==> config.mk <==
export PLATFORM = asap7
export DESIGN_NAME = fetch_queue
export DESIGN_NICKNAME = d
export VERILOG_FILES = /design/src/rtl/mips_pkg.sv /design/src/rtl/fetch_fifo.sv /design/src/rtl/fetch_queue.sv
export SDC_FILE = /design/constraint.sdc
export NUM_CORES = 1
export LEC_CHECK = 0
export CAP_MARGIN = 20
export CORE_MARGIN = 2
export CORE_UTILIZATION = 50
export CORNER = WC
export CTS_BUF_LIST = BUFx16f_ASAP7_75t_R
export DETAILED_ROUTE_END_ITERATION = 10
export DONT_BUFFER_PORTS = 1
export GPL_ROUTABILITY_DRIVEN = 0
export PLACE_DENSITY = 0.73
export RECOVER_POWER = 50
export SLEW_MARGIN = 30
export SYNTH_ARGS = -nofsm -noshare
export SYNTH_HDL_FRONTEND = slang
export SYNTH_SLANG_ARGS = --single-unit
export TNS_END_PERCENT = 50
==> constraint.sdc <==
# times in ps, capacitances in fF
create_clock -name clk -period 670 [get_ports clk]
set_input_delay 33.5 -clock clk [delete_from_list [all_inputs] [get_ports clk]]
set_output_delay 33.5 -clock clk [all_outputs]
set_load 2 [all_outputs]
==> src/rtl/mips_pkg.sv <==
// rtl/mips_pkg.sv - shared constants and FSM state type for the instruction fetch path
// Contents: RESET_PC, NOP_INSTR, INSTR_W, fetch_state_e and a word-alignment helper.
package mips_pkg;

  localparam int          INSTR_W   = 32;
  localparam logic [31:0] RESET_PC  = 32'h0000_0000;
  localparam logic [31:0] NOP_INSTR = 32'h0000_0000;

  // IDLE: nothing outstanding, REQ: live request, DRAIN: stale request whose data is dropped
  typedef enum logic [1:0] {
    ST_IDLE  = 2'd0,
    ST_REQ   = 2'd1,
    ST_DRAIN = 2'd2
  } fetch_state_e;

  function automatic logic [31:0] align_word(input logic [31:0] addr);
    return addr & 32'hFFFF_FFFC;
  endfunction

endpackage

==> src/rtl/fetch_fifo.sv <==
// rtl/fetch_fifo.sv - DEPTH-entry FIFO holding {pc, instruction} pairs for the fetch queue
// Ports:
//   clk, reset        clock, asynchronous active-low reset
//   push, push_data   write an entry (ignored when full)
//   pop               drop the head entry (ignored when empty)
//   flush             empty the FIFO at the next edge; overrides push/pop
//   head_data         current head entry (meaningless when empty)
//   count             number of stored entries, 0..DEPTH
//   empty, full       occupancy flags
module fetch_fifo #(
  parameter int DEPTH = 2,
  parameter int W     = 64
) (
  input  logic                   clk,
  input  logic                   reset,
  input  logic                   push,
  input  logic [W-1:0]           push_data,
  input  logic                   pop,
  input  logic                   flush,
  output logic [W-1:0]           head_data,
  output logic [$clog2(DEPTH):0] count,
  output logic                   empty,
  output logic                   full
);

  localparam int AW = $clog2(DEPTH);
  localparam int CW = AW + 1;

  logic [W-1:0]  mem_q [DEPTH];
  logic [AW-1:0] rd_ptr_q, rd_ptr_d;
  logic [AW-1:0] wr_ptr_q, wr_ptr_d;
  logic [CW-1:0] count_q, count_d;
  logic          do_push, do_pop;

  assign empty     = (count_q == '0);
  assign full      = (count_q == CW'(DEPTH));
  assign count     = count_q;
  assign head_data = mem_q[rd_ptr_q];

  assign do_push = push && !full && !flush;
  assign do_pop  = pop && !empty && !flush;

  // DEPTH is a power of two, so pointers wrap naturally
  always_comb begin
    rd_ptr_d = rd_ptr_q;
    wr_ptr_d = wr_ptr_q;
    count_d  = count_q;
    if (flush) begin
      rd_ptr_d = '0;
      wr_ptr_d = '0;
      count_d  = '0;
    end else begin
      if (do_push) wr_ptr_d = wr_ptr_q + AW'(1);
      if (do_pop)  rd_ptr_d = rd_ptr_q + AW'(1);
      count_d = count_q + CW'(do_push) - CW'(do_pop);
    end
  end

  always_ff @(posedge clk or negedge reset) begin
    if (!reset) begin
      rd_ptr_q <= '0;
      wr_ptr_q <= '0;
      count_q  <= '0;
    end else begin
      rd_ptr_q <= rd_ptr_d;
      wr_ptr_q <= wr_ptr_d;
      count_q  <= count_d;
    end
  end

  // Storage needs no reset: the head is never presented while empty
  always_ff @(posedge clk) begin
    if (do_push) mem_q[wr_ptr_q] <= push_data;
  end

endmodule

==> src/rtl/fetch_queue.sv <==
// rtl/fetch_queue.sv - instruction fetch engine with a DEPTH-entry instruction queue
// Optional feature macro: FETCH_STALL_CNT_EN adds the stall_cnt output.
// Ports:
//   clk, reset                    clock, asynchronous active-low reset
//   redirect, redirect_pc         one-cycle branch/jump redirect and its target
//   imem_req, imem_addr           instruction memory request, held until imem_ack
//   imem_ack, imem_rdata          memory completion and data (same cycle)
//   instr_valid, instr_ready      decode handshake on the queue head
//   instr, instr_pc               head instruction word and its address
//   stall_cnt                     (FETCH_STALL_CNT_EN) saturating count of unacked request cycles
module fetch_queue
  import mips_pkg::*;
#(
  parameter int DEPTH = 2
) (
  input  logic               clk,
  input  logic               reset,
  input  logic               redirect,
  input  logic [31:0]        redirect_pc,
  output logic               imem_req,
  output logic [31:0]        imem_addr,
  input  logic               imem_ack,
  input  logic [INSTR_W-1:0] imem_rdata,
  output logic               instr_valid,
  input  logic               instr_ready,
  output logic [INSTR_W-1:0] instr,
  output logic [31:0]        instr_pc
`ifdef FETCH_STALL_CNT_EN
  ,
  output logic [31:0]        stall_cnt
`endif
);

  localparam int CW = $clog2(DEPTH) + 1;

  fetch_state_e state_q, state_d;
  logic [31:0]  fetch_pc_q, fetch_pc_d;
  logic [31:0]  imem_addr_q, imem_addr_d;
  logic         imem_req_q, imem_req_d;

  logic                   fifo_push, fifo_pop;
  logic [2*INSTR_W-1:0]   fifo_head;
  logic [CW-1:0]          fifo_count, count_after;
  logic                   fifo_empty, fifo_full;

  fetch_fifo #(
    .DEPTH (DEPTH),
    .W     (2 * INSTR_W)
  ) u_fifo (
    .clk       (clk),
    .reset     (reset),
    .push      (fifo_push),
    .push_data ({fetch_pc_q, imem_rdata}),
    .pop       (fifo_pop),
    .flush     (redirect),
    .head_data (fifo_head),
    .count     (fifo_count),
    .empty     (fifo_empty),
    .full      (fifo_full)
  );

  // The head is hidden during a redirect so decode never consumes wrong-path work
  assign instr_valid = !fifo_empty && !redirect;
  assign instr       = fifo_empty ? NOP_INSTR : fifo_head[INSTR_W-1:0];
  assign instr_pc    = fifo_empty ? 32'h0 : fifo_head[2*INSTR_W-1:INSTR_W];
  assign fifo_pop    = instr_valid && instr_ready;
  // In REQ, fetch_pc equals the outstanding address, so it tags the pushed word
  assign fifo_push   = (state_q == ST_REQ) && imem_ack && !redirect;
  assign count_after = fifo_count + CW'(fifo_push) - CW'(fifo_pop);

  assign imem_req  = imem_req_q;
  assign imem_addr = imem_addr_q;

  always_comb begin
    state_d    = state_q;
    fetch_pc_d = fetch_pc_q;
    if (redirect) begin
      fetch_pc_d = align_word(redirect_pc);
      unique case (state_q)
        ST_REQ, ST_DRAIN: state_d = imem_ack ? ST_IDLE : ST_DRAIN;
        default:          state_d = ST_IDLE;
      endcase
    end else begin
      unique case (state_q)
        ST_IDLE: begin
          if (!fifo_full) state_d = ST_REQ;
        end
        ST_REQ: begin
          if (imem_ack) begin
            fetch_pc_d = fetch_pc_q + 32'd4;
            state_d    = (count_after < CW'(DEPTH)) ? ST_REQ : ST_IDLE;
          end
        end
        ST_DRAIN: begin
          if (imem_ack) state_d = ST_IDLE;
        end
        default: state_d = ST_IDLE;
      endcase
    end
    imem_req_d  = (state_d == ST_REQ) || (state_d == ST_DRAIN);
    // A stale request keeps its original address until acknowledged
    imem_addr_d = (state_d == ST_DRAIN) ? imem_addr_q : fetch_pc_d;
  end

  always_ff @(posedge clk or negedge reset) begin
    if (!reset) begin
      state_q     <= ST_IDLE;
      fetch_pc_q  <= RESET_PC;
      imem_req_q  <= 1'b0;
      imem_addr_q <= RESET_PC;
    end else begin
      state_q     <= state_d;
      fetch_pc_q  <= fetch_pc_d;
      imem_req_q  <= imem_req_d;
      imem_addr_q <= imem_addr_d;
    end
  end

`ifdef FETCH_STALL_CNT_EN
  logic [31:0] stall_cnt_q, stall_cnt_d;

  always_comb begin
    stall_cnt_d = stall_cnt_q;
    if (imem_req_q && !imem_ack && (stall_cnt_q != 32'hFFFF_FFFF))
      stall_cnt_d = stall_cnt_q + 32'd1;
  end

  always_ff @(posedge clk or negedge reset) begin
    if (!reset) stall_cnt_q <= 32'h0;
    else        stall_cnt_q <= stall_cnt_d;
  end

  assign stall_cnt = stall_cnt_q;
`endif

endmodule

Word level (Yosys, flattened, before mapping)
Memories as Yosys holds them, arrays and structs flattened. Index checks and enable logic that the tools add are counted. Widths: inputs -> output; s select.

Add/sub/neg operators: 7. $lt $le $gt $ge: 1. Eq/ne operators: 5. Multiplexer cells: 20. Reductions and logical operators: 17.

Operators by type and width (count): $mux 32 (5); $add 32x3->32 const B (1); $mux 2 (7); $logic_and 1x1->1 (8); $mux 1 (7); $eq 2x2->1 const B (3); $pmux 2 s3 (1); $add 2x1->2 (2); $eq 2x1->1 const B (2); $logic_not 2->1 (2); $reduce_bool 2->1 (2); $sub 2x1->2 (2); $logic_not 1->1 (3); $add 1x1->1 const B (2); $lt 2x2->1 const B (1); $reduce_or 2->1 (1); $logic_or 1x1->1 (1).

Flip-flop bits (word level): 71. Bits in writable memories: 128. Bits of input ports: 69. Output and inout bits: 98. Logic and storage cells: 58. Memories: 1.

Memory list: u_fifo.mem_q (words 2, bits a word 64, rd ports 1, clocked after memory_dff 0, wr ports 1, line fetch_fifo.sv:29) `logic [W-1:0] mem_q [DEPTH];`.

Logic depth before layout (Yosys ltp)
Gate-level depths: netlist of run 1.

Word-level depth: 12. Gate-level depth with buffers: 9. Mapped depth without buffers: 6.

Cells and area by module
A second synthesis of run 1 with hierarchy kept.

Cell total of the unflattened synthesis: 1127. Area total of the unflattened synthesis: 146.996 µm².

By module, submodules not included: fetch_fifo (instances 1, cells each 666, area an instance 86.868 µm², seq. area each 38.841 µm²); fetch_queue (instances 1, cells each 461, area an instance 60.128 µm², seq. area each 25.398 µm²).

Worst setup path before layout of run 1
No wires, ideal clock.

Path kind: register to register. Start: register fetch_pc_q[20]. End: register fetch_pc_q[30]. Library setup time: 10.6 ps. Arrival: 505.9 ps. Required time: 659.4 ps. Path slack: 153.5 ps. Stages on the path, launching flop included: 8. Buffers on the path: 2. Period minus slack after synthesis: 516.5 ps. Path through: DFFASRHQNx1 > BUFx6f > OR4x2 > OR3x1 > OR5x1 > OR4x1 > OA211x2 > BUFx6f.

Longest elaborated chain between the ends: 4.

RTL lines: start, declared (line fetch_queue.sv:37) `logic [31:0] fetch_pc_q, fetch_pc_d;`; start signal, assigned (line fetch_queue.sv:113) `fetch_pc_q <= fetch_pc_d;`; $add 32x3->32 (line fetch_queue.sv:90) `fetch_pc_d = fetch_pc_q + 32'd4;`; $mux 32 (line fetch_queue.sv:89) `if (imem_ack) begin`; $mux 32 (line fetch_queue.sv:84) `unique case (state_q)`; $mux 32 (line fetch_queue.sv:77) `if (redirect) begin`; net fetch_pc_d[30] (line fetch_queue.sv:37).

The timed path passes the listed nets, and every way through them passes these cells. A chain may end at the register's enable or synchronous reset.

Worst setup path in the final report of run 1
Start: register fetch_pc_q[4]. End: register fetch_pc_q[19].

Longest elaborated chain between the ends: 4.

RTL lines (line): $add 32x3->32 (fetch_queue.sv:90); $mux 32 (fetch_queue.sv:89); $mux 32 (fetch_queue.sv:84); $mux 32 (fetch_queue.sv:77).

Every way passes these cells.

==> flow_metrics.py, run 1 <==
metrics = {
    "routing": {
        "drt_wl_total_um": 3180,
        "wl_m4_um": 381,
        "route.detailed.drc": 0,
        "via_count": 10000,
        "drtIter0Drc": 317,
        "firstDrtPassIters": 4,
        "wl_m2_um": 1250,
        "antenna_left": 0,
        "m3WireLength_um": 1470,
        "viasPerCell": 7.43,
        "post_drt_wl_per_cell_um": 2.35,
    },
    "timing": {
        "setup-tns-final_ps": 0,
        "slew_headroom_pct": -50.8,
        "worstMarginPinSlew_ps": 483,
        "maxSlewViolCount": 72,
        "rsz0062_at_grt": "no",
        "fin_ws_ps": 82.2,
        "period_needed_ps": 588,
        "fin_worst_skew_ps": 9.87,
        "hold_viol": 0,
        "period_share_pct": 87.7,
        "clock.fmax_ghz": 1.70,
        "setup_viol": 0,
    },
    "yosys": {
        "yosys.area_share.simple_pct": 23.1,
        "syn_avg_cell_area_um2": 0.130,
        "synth_seq_cells": 199,
        "ys_seq_area_share_pct": 43.1,
        "syn_inst": 1150,
        "synth_comb_area_leader": "simple AND/OR/NAND/NOR gates",
        "synth_xor_area_share_pct": 1.29,
        "synthAdderAreaFrac_pct": 0,
        "synth_compound_area_share_pct": 21.3,
        "synth_area_um2": 149,
        "ys_warn_count": 1,
        "synth_cell_types": 36,
    },
    "die": {
        "io-pin-count": 167,
        "core_um2": 292,
        "fp.dieH_um": 21.3,
        "fp.dieW_um": 21.3,
        "die_area_um2": 452,
        "num_rows": 63,
        "start_util_pct": 51.0,
    },
    "global_route": {
        "grt_pass1_vias": 8835,
        "grt_first_pass_wirelength_um": 4850,
        "track_usage_pct": 8.31,
        "grt_max_degree": 72,
        "grt_overflow": 0,
    },
    "finish": {
        "num-nets-final": 1280,
        "antennaDiodeCount": 0,
        "drive_gt1_share_pct": 35.5,
        "syn_to_final_growth_pct": 7.94,
    },
    "power_and_ir_drop": {
        "p_comb_share_pct": 21.9,
        "peakVddDrop_mv": 2.62,
        "pwr-share-clk_pct": 30.1,
        "power_density_nw_per_um2": 5300,
        "seqPwrFrac_pct": 48.0,
        "power.leakage_nw": 1730,
        "p_sw_mw": 0.240,
        "internal-power_mw": 0.611,
        "switching_share_pct": 28.1,
    },
    "place": {
        "portBuffers": 0,
        "hpwlAfterDp_um": 2170,
        "dp_slack_ps": 124,
    },
    "worst_setup_path": {
        "worstPathMaxFanout": 14,
        "cp.required_ps": 743,
        "arrival_ps": 660,
        "end_kind": "flop",
        "start_kind": "flop",
        "r2r-start": "fetch_pc_q[4]$_DFF_PN0_",
        "path_class": "flop to flop",
        "worstSetupStartpoint": "fetch_pc_q[4]$_DFF_PN0_",
    },
    "clocking": {
        "htreeDepth": 4,
        "cts_sinks": 199,
        "cts_buffers": 17,
        "tritoncts": "done",
        "path_clk_slew_ps": 19,
        "clockBufferDepth": 2,
        "insertion_delay_ps": 87,
        "root_buffer": "BUFx16f",
    },
    "hold_path": {
        "min_from": "redirect_pc[24]",
        "holdCritPathClass": "input pin to flop",
    },
    "job": {
        "maxCapViolCount": 0,
    },
    "run_status": {
        "status": "finished with violations",
        "violations": "max-slew violations",
    },
}
==> final timing paths <==
| path | to | slack [ps] | cells after the start |
|---|---|---|---|
| setup / recovery | fetch_pc_q[19]$_DFF_PN0_ | 82 | 6 |
| hold / removal | fetch_pc_q[24]$_DFF_PN0_ | 2 | 3 |
| setup reg to reg | fetch_pc_q[19]$_DFF_PN0_ | 82 | 6 |
| hold reg to reg | u_fifo.mem_q[0][32]$_DFFE_PP_ | 78 | 1 |
| max in group asynchronous | u_fifo.rd_ptr_q$_DFFE_PN0P_ | 371 | 4 |
| min in group asynchronous | fetch_pc_q[30]$_DFF_PN0_ | 118 | 3 |
==> cell usage in the layout (no fill, tap or decap), types with 59 or more instances in the layout <==
cell type and count:
TIEHIx1 71, OA21x2 59, DFFHQNx1 128, INVx1 119, OA211x2 81, AND2x2 87, BUFx2 120, NAND2x1 134
AO21x1 86, DFFASRHQNx1 71
==> registers in the layout, summed over array words and instances, names as in the netlist <==
signal	flops
fetch_pc_q	32
u_fifo.rd_ptr_q	1
u_fifo.mem_q	128
state_q	2
u_fifo.count	2
u_fifo.wr_ptr_q	1
imem_addr	32
imem_req	1
==> power groups by stage <==
stage	logic, mW	registers, mW	clock network (mW)
2_1_floorplan	0.162	0.408	0
3_3_place_gp	0.161	0.415	0
3_5_place_dp	0.162	0.416	0
4_1_cts	0.187	0.409	0.259
5_1_grt	0.198	0.413	0.269
6_report	0.186	0.409	0.257
==> area by class of cell <==
class | instances | area, um2
Tie cell | 71 | 3.11
Clock buffer | 17 | 5.45
Clock inverter | 15 | 1.62
Fill cell | 1470 | 131
Timing Repair Buffer | 128 | 9.56
Multi-Input combinational cell | 676 | 68.0
Sequential cell | 199 | 64.2
Tap cell | 126 | 3.67
Inverter | 118 | 5.19
==> metrics by stage <==
stage | util (%) | instances | hold slack (ps) | cell area [um2] | power (mW)
after CTS | 55.1 | 1348 | 0.446 | 161 | 0.855
final | 55.1 | 1350 | 1.86 | 161 | 0.852
after global routing | 55.1 | 1350 | 0.120 | 161 | 0.880
after floorplan | - | 1220 | 5.25 | 152 | 0.570
after global placement | 49.9 | 1207 | 10.3 | 146 | 0.575
after detailed placement | 49.9 | 1207 | 10.2 | 146 | 0.578
==> synth_stat cells <==
cell / number / area (um2)
BUFx2: 150 / 10.9
NAND2x1: 134 / 11.7
DFFHQNx1: 128 / 37.3
INVx1: 118 / 5.16
AND2x2: 87 / 7.61
AO21x1: 86 / 7.52
OA211x2: 81 / 9.45
DFFASRHQNx1: 71 / 26.9
OA21x2: 59 / 6.02
NOR2x1: 41 / 3.59
OR3x1: 26 / 2.27
AOI21x1: 24 / 2.80
OR2x2: 21 / 1.84
OR4x1: 19 / 1.94
OAI21x1: 14 / 1.63
OR5x1: 14 / 1.63
AND4x1: 12 / 1.22
AO221x1: 9 / 1.31
AND3x1: 8 / 0.700
XOR2x2: 8 / 1.28
OR4x2: 6 / 0.700
NOR3x1: 5 / 0.802
BUFx3: 4 / 0.350
XNOR2x2: 4 / 0.642
AO31x2: 3 / 0.700
OA221x2: 3 / 0.700
AND5x1: 2 / 0.233
AOI211x1: 2 / 0.350
AOI221x1: 2 / 0.408
BUFx6f: 2 / 0.292
OA22x2: 2 / 0.292
AND4x2: 1 / 0.117
AO211x2: 1 / 0.233
AO22x1: 1 / 0.131
AO32x1: 1 / 0.117
TIEHIx1: 1 / 0.0437
==> critical path, stage by stage (launching register included) <==
cell	delay, ps
DFFASRHQNx1	123
OR3x1	69
OR3x1	80
OR3x1	116
OR5x1	90
OA211x2	62
BUFx2	32
==> cell families after synthesis <==
logic type / count (synthesis)
xor+xnor: 12
simple gates: 376
other cells: 1
buf+inv: 274
flops: 199
compound gates: 288
==> layer usage <==
metal / global-route usage (%) / vias to the layer above / part of all wire, %
M4: 3.48 / 94 / 12
M6: 0 / 0 / 0
M7: 0 / - / 0
M5: 1.50 / 0 / 2.3
M1: - / 3808 / -
M2: 19.5 / 5470 / 39
M3: 16.1 / 655 / 46
==> repair_timing <==
action	4_1_cts	5_1_grt
hold buffers	109	2
endpoints found under the hold margin	181	2
setup buffers	0	0
Power figures use the tool's default switching activity.
==> run 2, diff against run 1 <==
--- a/config.mk
+++ b/config.mk
@@ -13,6 +13,7 @@
 export DETAILED_ROUTE_END_ITERATION = 10
 export DONT_BUFFER_PORTS = 1
 export GPL_ROUTABILITY_DRIVEN = 0
+export HOLD_SLACK_MARGIN = 5.0
 export PLACE_DENSITY = 0.73
 export RECOVER_POWER = 50
 export SLEW_MARGIN = 30
==> run 2 against run 1 <==
  * Largest power group unchanged
  * The flow still finishes with violations (max-slew violations)
  * Global-route usage up 0.13 points
  * Sequential share of layout area shrank 0.44 points
  * Clock power is essentially flat
  * Worst hold slack improved by 5.3 ps
  * Highest routed layer unchanged
  * Flip-flop and latch count stayed put
  * Combinational power hardly changed
  * Setup slack got worse by 12 ps
  * Register-to-register slack hardly changed
==> flow_metrics.py, run 2 (synthesis gave the netlist of run 1 again) <==
metrics = {
    "power_and_ir_drop": {
        "peakVddDrop_mv": 2.39,
        "internal-power_mw": 0.612,
        "seqPwrFrac_pct": 47.9,
        "p_sw_mw": 0.241,
        "power.leakage_nw": 1760,
        "switching_share_pct": 28.2,
        "pwr-share-clk_pct": 30.0,
        "power_mw": 0.855,
        "p_comb_share_pct": 22.1,
        "power_density_nw_per_um2": 5260,
    },
    "die": {
        "fp.dieW_um": 21.3,
        "io-pin-count": 167,
        "die_area_um2": 452,
        "start_util_pct": 51.0,
        "fp.dieH_um": 21.3,
        "num_rows": 63,
        "core_um2": 292,
    },
    "clocking": {
        "cts_sinks": 199,
        "root_buffer": "BUFx16f",
        "htreeDepth": 4,
        "insertion_delay_ps": 86,
        "tritoncts": "done",
        "hold_buffers": 134,
        "postCtsSetupBuffers": 0,
        "cts_buffers": 17,
        "clockBufferDepth": 2,
        "path_clk_slew_ps": 19,
    },
    "run_status": {
        "violations": "max-slew violations",
        "status": "finished with violations",
    },
    "routing": {
        "post_drt_wl_per_cell_um": 2.35,
        "route.detailed.drc": 0,
        "firstDrtPassIters": 4,
        "drt_wl_total_um": 3230,
        "drtIter0Drc": 336,
        "antenna_left": 0,
        "via_count": 10200,
        "viasPerCell": 7.42,
    },
    "finish": {
        "final_area_um2": 163,
        "num-nets-final": 1305,
        "most-common-layout-cells": "BUFx2 (146), NAND2x1 (134), DFFHQNx1 (128)",
        "syn_to_final_growth_pct": 9.14,
        "antennaDiodeCount": 0,
        "drive_gt1_share_pct": 36.7,
        "regMostFlops": "u_fifo.mem_q",
        "final_common_cell": "BUFx2",
        "largest_reg_flops": 128,
    },
    "hold_path": {
        "hold_depth": 2,
        "holdCritPathClass": "input pin to flop",
    },
    "timing": {
        "setup_viol": 0,
        "setup-tns-final_ps": 0,
        "slew_headroom_pct": -17.8,
        "hold_viol": 0,
        "clock.fmax_ghz": 1.67,
        "maxSlewViolCount": 56,
        "fin_worst_skew_ps": 9.48,
        "period_share_pct": 89.6,
        "worstMarginPinSlew_ps": 377,
        "rsz0062_at_grt": "no",
        "period_needed_ps": 600,
    },
    "global_route": {
        "use_m3_pct": 16.4,
        "use_m2_pct": 19.8,
        "grt_use_m4_pct": 3.58,
        "busiest_layer": "M2",
        "grt_first_pass_wirelength_um": 4930,
        "grt_overflow": 0,
        "grt_pass1_vias": 8976,
        "track_usage_pct": 8.45,
        "grt_max_degree": 67,
    },
    "job": {
        "maxCapViolCount": 0,
    },
    "worst_setup_path": {
        "start_kind": "input pin",
        "cp.required_ps": 716,
        "arrival_ps": 646,
        "end_kind": "flop",
        "reg2reg_depth": 6,
        "worstPathMaxFanout": 31,
        "path_class": "input pin to flop",
    },
    "place": {
        "portBuffers": 0,
        "place_area_um2": 146,
        "hpwlAfterDp_um": 2170,
    },
}
run 2: changes by cell type in the layout (fill, tap and decap cells not counted):
cell,delta
INVx1,+1
INVx2,-1
BUFx2,+26
BUFx3,-1
run 2: path summary, 6_finish.rpt:
check	slack (ps)	end	startpoint
worst max-delay path	70	imem_addr[31]$_DFFE_PN0N_	redirect
worst min-delay path	7	fetch_pc_q[29]$_DFF_PN0_	redirect
worst max register to register	83	fetch_pc_q[19]$_DFF_PN0_	fetch_pc_q[4]$_DFF_PN0_
worst min register to register	78	u_fifo.mem_q[0][32]$_DFFE_PP_	u_fifo.mem_q[0][32]$_DFFE_PP_
max in group asynchronous	373	imem_addr[19]$_DFFE_PN0N_	reset
min in group asynchronous	91	fetch_pc_q[24]$_DFF_PN0_	reset
run 2: layer usage:
layer  wire, um  up-vias
M1            -     3858
M2         1260     5563
M3         1510      686
M4          399      101
M5           71        0
M6            0        0
M7            0        -
run 2: area by class of cell:
cell class	count	area [um2]
clock buffers	17	5.45
repair buffers	153	11.4
clock inverters	15	1.62
inverters	118	5.18
well taps	126	3.67
tie cells	71	3.11
multi-input cells	676	68.0
fillers	1457	129
flip-flops and latches	199	64.2
run 2: stage by stage:
stage	utilization, %	std cells	setup slack [ps]	hold slack, ps
CTS	55.7	1373	87.9	5.10
detailed placement	49.9	1207	124	10.2
finish	55.7	1375	70.0	7.15
global route	55.7	1375	53.5	5.40
global placement	49.9	1207	129	10.3
floorplan	-	1220	154	5.25
run 2: critical path, stage by stage:
cell and delay (ps):
BUFx2 96, INVx1 114, OR3x1 73, AO21x1 45
INVx2 60, BUFx2 110, OA21x2 62, OA211x2 39
run 2: power by group through the flow:
stage / sequential [mW] / combinational (mW) / clock, mW
2_1_floorplan: 0.408 / 0.162 / 0
3_3_place_gp: 0.415 / 0.161 / 0
3_5_place_dp: 0.416 / 0.162 / 0
4_1_cts: 0.409 / 0.189 / 0.259
5_1_grt: 0.413 / 0.201 / 0.269
6_report: 0.409 / 0.189 / 0.257
==> run 3, diff against run 2 <==
--- a/config.mk
+++ b/config.mk
@@ -14,6 +14,7 @@
 export DONT_BUFFER_PORTS = 1
 export GPL_ROUTABILITY_DRIVEN = 0
 export HOLD_SLACK_MARGIN = 5.0
+export MAX_ROUTING_LAYER = M5
 export PLACE_DENSITY = 0.73
 export RECOVER_POWER = 50
 export SLEW_MARGIN = 30
==> run 3 against run 2 <==
  * The run still ends with max-slew violations unresolved
  * Utilization up 0.42 points
  * Via count decreased by 0.20%
  * Cell count is 0.51% higher
  * Worst hold slack better by 2.2 ps
  * Sequential power about the same
  * Global-route usage increased by 2.6 points
  * Largest cell class unchanged
==> flow_metrics.py, run 3 (synthesis gave the netlist of run 1 again) <==
metrics = {
    "run_status": {
        "status": "finished with violations",
        "violations": "max-slew violations",
    },
    "routing": {
        "drtIter0Drc": 273,
        "via_count": 10200,
        "route.detailed.drc": 0,
        "wl_m2_um": 1270,
        "post_drt_wl_per_cell_um": 2.35,
        "wl_m4_um": 384,
        "drt_wl_total_um": 3250,
        "m3WireLength_um": 1510,
        "firstDrtPassIters": 4,
        "viasPerCell": 7.37,
        "antenna_left": 0,
    },
    "clocking": {
        "root_buffer": "BUFx16f",
        "hold_buffers": 140,
        "tritoncts": "done",
        "postCtsSetupBuffers": 0,
        "clockBufferDepth": 2,
        "htreeDepth": 4,
        "path_clk_slew_ps": 25,
        "insertion_delay_ps": 87,
        "cts_buffers": 17,
        "cts_sinks": 199,
    },
    "timing": {
        "period_share_pct": 88.4,
        "setup_viol": 0,
        "fin_worst_skew_ps": 9.27,
        "maxSlewViolCount": 72,
        "period_needed_ps": 593,
        "setup-tns-final_ps": 0,
        "clock.fmax_ghz": 1.69,
        "hold_viol": 0,
        "rsz0062_at_grt": "no",
        "worstMarginPinSlew_ps": 494,
        "slew_headroom_pct": -54.4,
    },
    "worst_setup_path": {
        "cp.required_ps": 743,
        "path_class": "flop to flop",
        "end_kind": "flop",
        "start_kind": "flop",
        "worstPathMaxFanout": 14,
        "arrival_ps": 666,
    },
    "global_route": {
        "track_usage_pct": 11.0,
        "grt_first_pass_wirelength_um": 4960,
        "grt_overflow": 0,
        "grt_max_degree": 72,
        "grt_pass1_vias": 9225,
    },
    "power_and_ir_drop": {
        "power_density_nw_per_um2": 5330,
        "p_comb_share_pct": 21.7,
        "internal-power_mw": 0.622,
        "p_sw_mw": 0.248,
        "peakVddDrop_mv": 2.75,
        "power.leakage_nw": 1780,
        "seqPwrFrac_pct": 46.9,
        "pwr-share-clk_pct": 31.3,
        "switching_share_pct": 28.5,
    },
    "die": {
        "core_um2": 292,
        "fp.dieH_um": 21.3,
        "num_rows": 63,
        "die_area_um2": 452,
        "io-pin-count": 167,
        "fp.dieW_um": 21.3,
        "start_util_pct": 51.0,
    },
    "finish": {
        "final_common_cell": "BUFx2",
        "most-common-layout-cells": "BUFx2 (151), NAND2x1 (134), DFFHQNx1 (128)",
        "regMostFlops": "u_fifo.mem_q",
        "fill_cells": 1480,
        "multiInputGateArea_um2": 68.0,
        "stdcell_count": 1382,
        "fin_util_pct": 56.1,
        "largest_reg_flops": 128,
        "drive_gt1_share_pct": 37.4,
        "seq_area_um2": 64.2,
        "num-nets-final": 1312,
        "antennaDiodeCount": 0,
        "syn_to_final_growth_pct": 9.97,
    },
    "place": {
        "placedCellCount": 1208,
        "portBuffers": 0,
        "hpwlAfterDp_um": 2190,
    },
    "hold_path": {
        "holdCritPathClass": "input pin to flop",
    },
    "job": {
        "maxCapViolCount": 0,
    },
}
-- run 3: changes by cell type in the layout (fill, tap and decap cells not counted), sizes merged --
cell	delta
BUF	+8
INV	-1
-- run 3: stage by stage --
stage               cell area, um2  worst slack [ps]  power [mW]  hold WS [ps]
finish                         164              77.5       0.873          9.34
global route                   164              70.1       0.899          5.21
CTS                            164              87.7       0.875          5.10
detailed placement             146               122       0.578          10.1
global placement               146               129       0.575          10.3
floorplan                      152               154       0.570          5.25
-- run 3: worst paths after layout --
check	to	startpoint	cells past startpoint	slack (ps)
setup / recovery	fetch_pc_q[19]$_DFF_PN0_	fetch_pc_q[4]$_DFF_PN0_	6	77
hold / removal	imem_addr[18]$_DFFE_PN0N_	redirect_pc[18]	4	9
setup reg to reg	fetch_pc_q[19]$_DFF_PN0_	fetch_pc_q[4]$_DFF_PN0_	6	77
hold reg to reg	u_fifo.mem_q[0][55]$_DFFE_PP_	u_fifo.mem_q[0][55]$_DFFE_PP_	1	79
max in group asynchronous	imem_addr[8]$_DFFE_PN0N_	reset	3	447
min in group asynchronous	imem_addr[19]$_DFFE_PN0N_	reset	3	125
-- run 3: final cells by class --
class	instances	share of cell area, %
clock buffer	18	3.52
clock inverter	14	1.09
inverter	118	3.17
multi-input combinational	676	41.5
sequential	199	39.2
tap	126	2.24
tie	71	1.90
timing repair buffer	160	7.39
-- run 3: critical path, stage by stage (launching register included) --
cell and delay, ps:
DFFASRHQNx1 125, OR3x1 69, OR3x1 81, OR3x1 118, OR5x1 93, OA211x2 62, BUFx2 31
-- run 3: power by group through the flow --
stage	Combinational, mW	Sequential [mW]	Clock (mW)
final	0.190	0.410	0.273
after global routing	0.201	0.413	0.284
after CTS	0.190	0.410	0.276
after detailed placement	0.162	0.416	0
after global placement	0.160	0.415	0
after floorplan	0.162	0.408	0
-- run 3: routing by layer --
layer	global-route usage, %	share of wire [%]	up-vias
M6	-	0	0
M5	1.78	2.5	0
M4	3.33	12	98
M3	16.4	47	686
M2	19.7	39	5532
M7	-	0	-
M1	-	-	3872
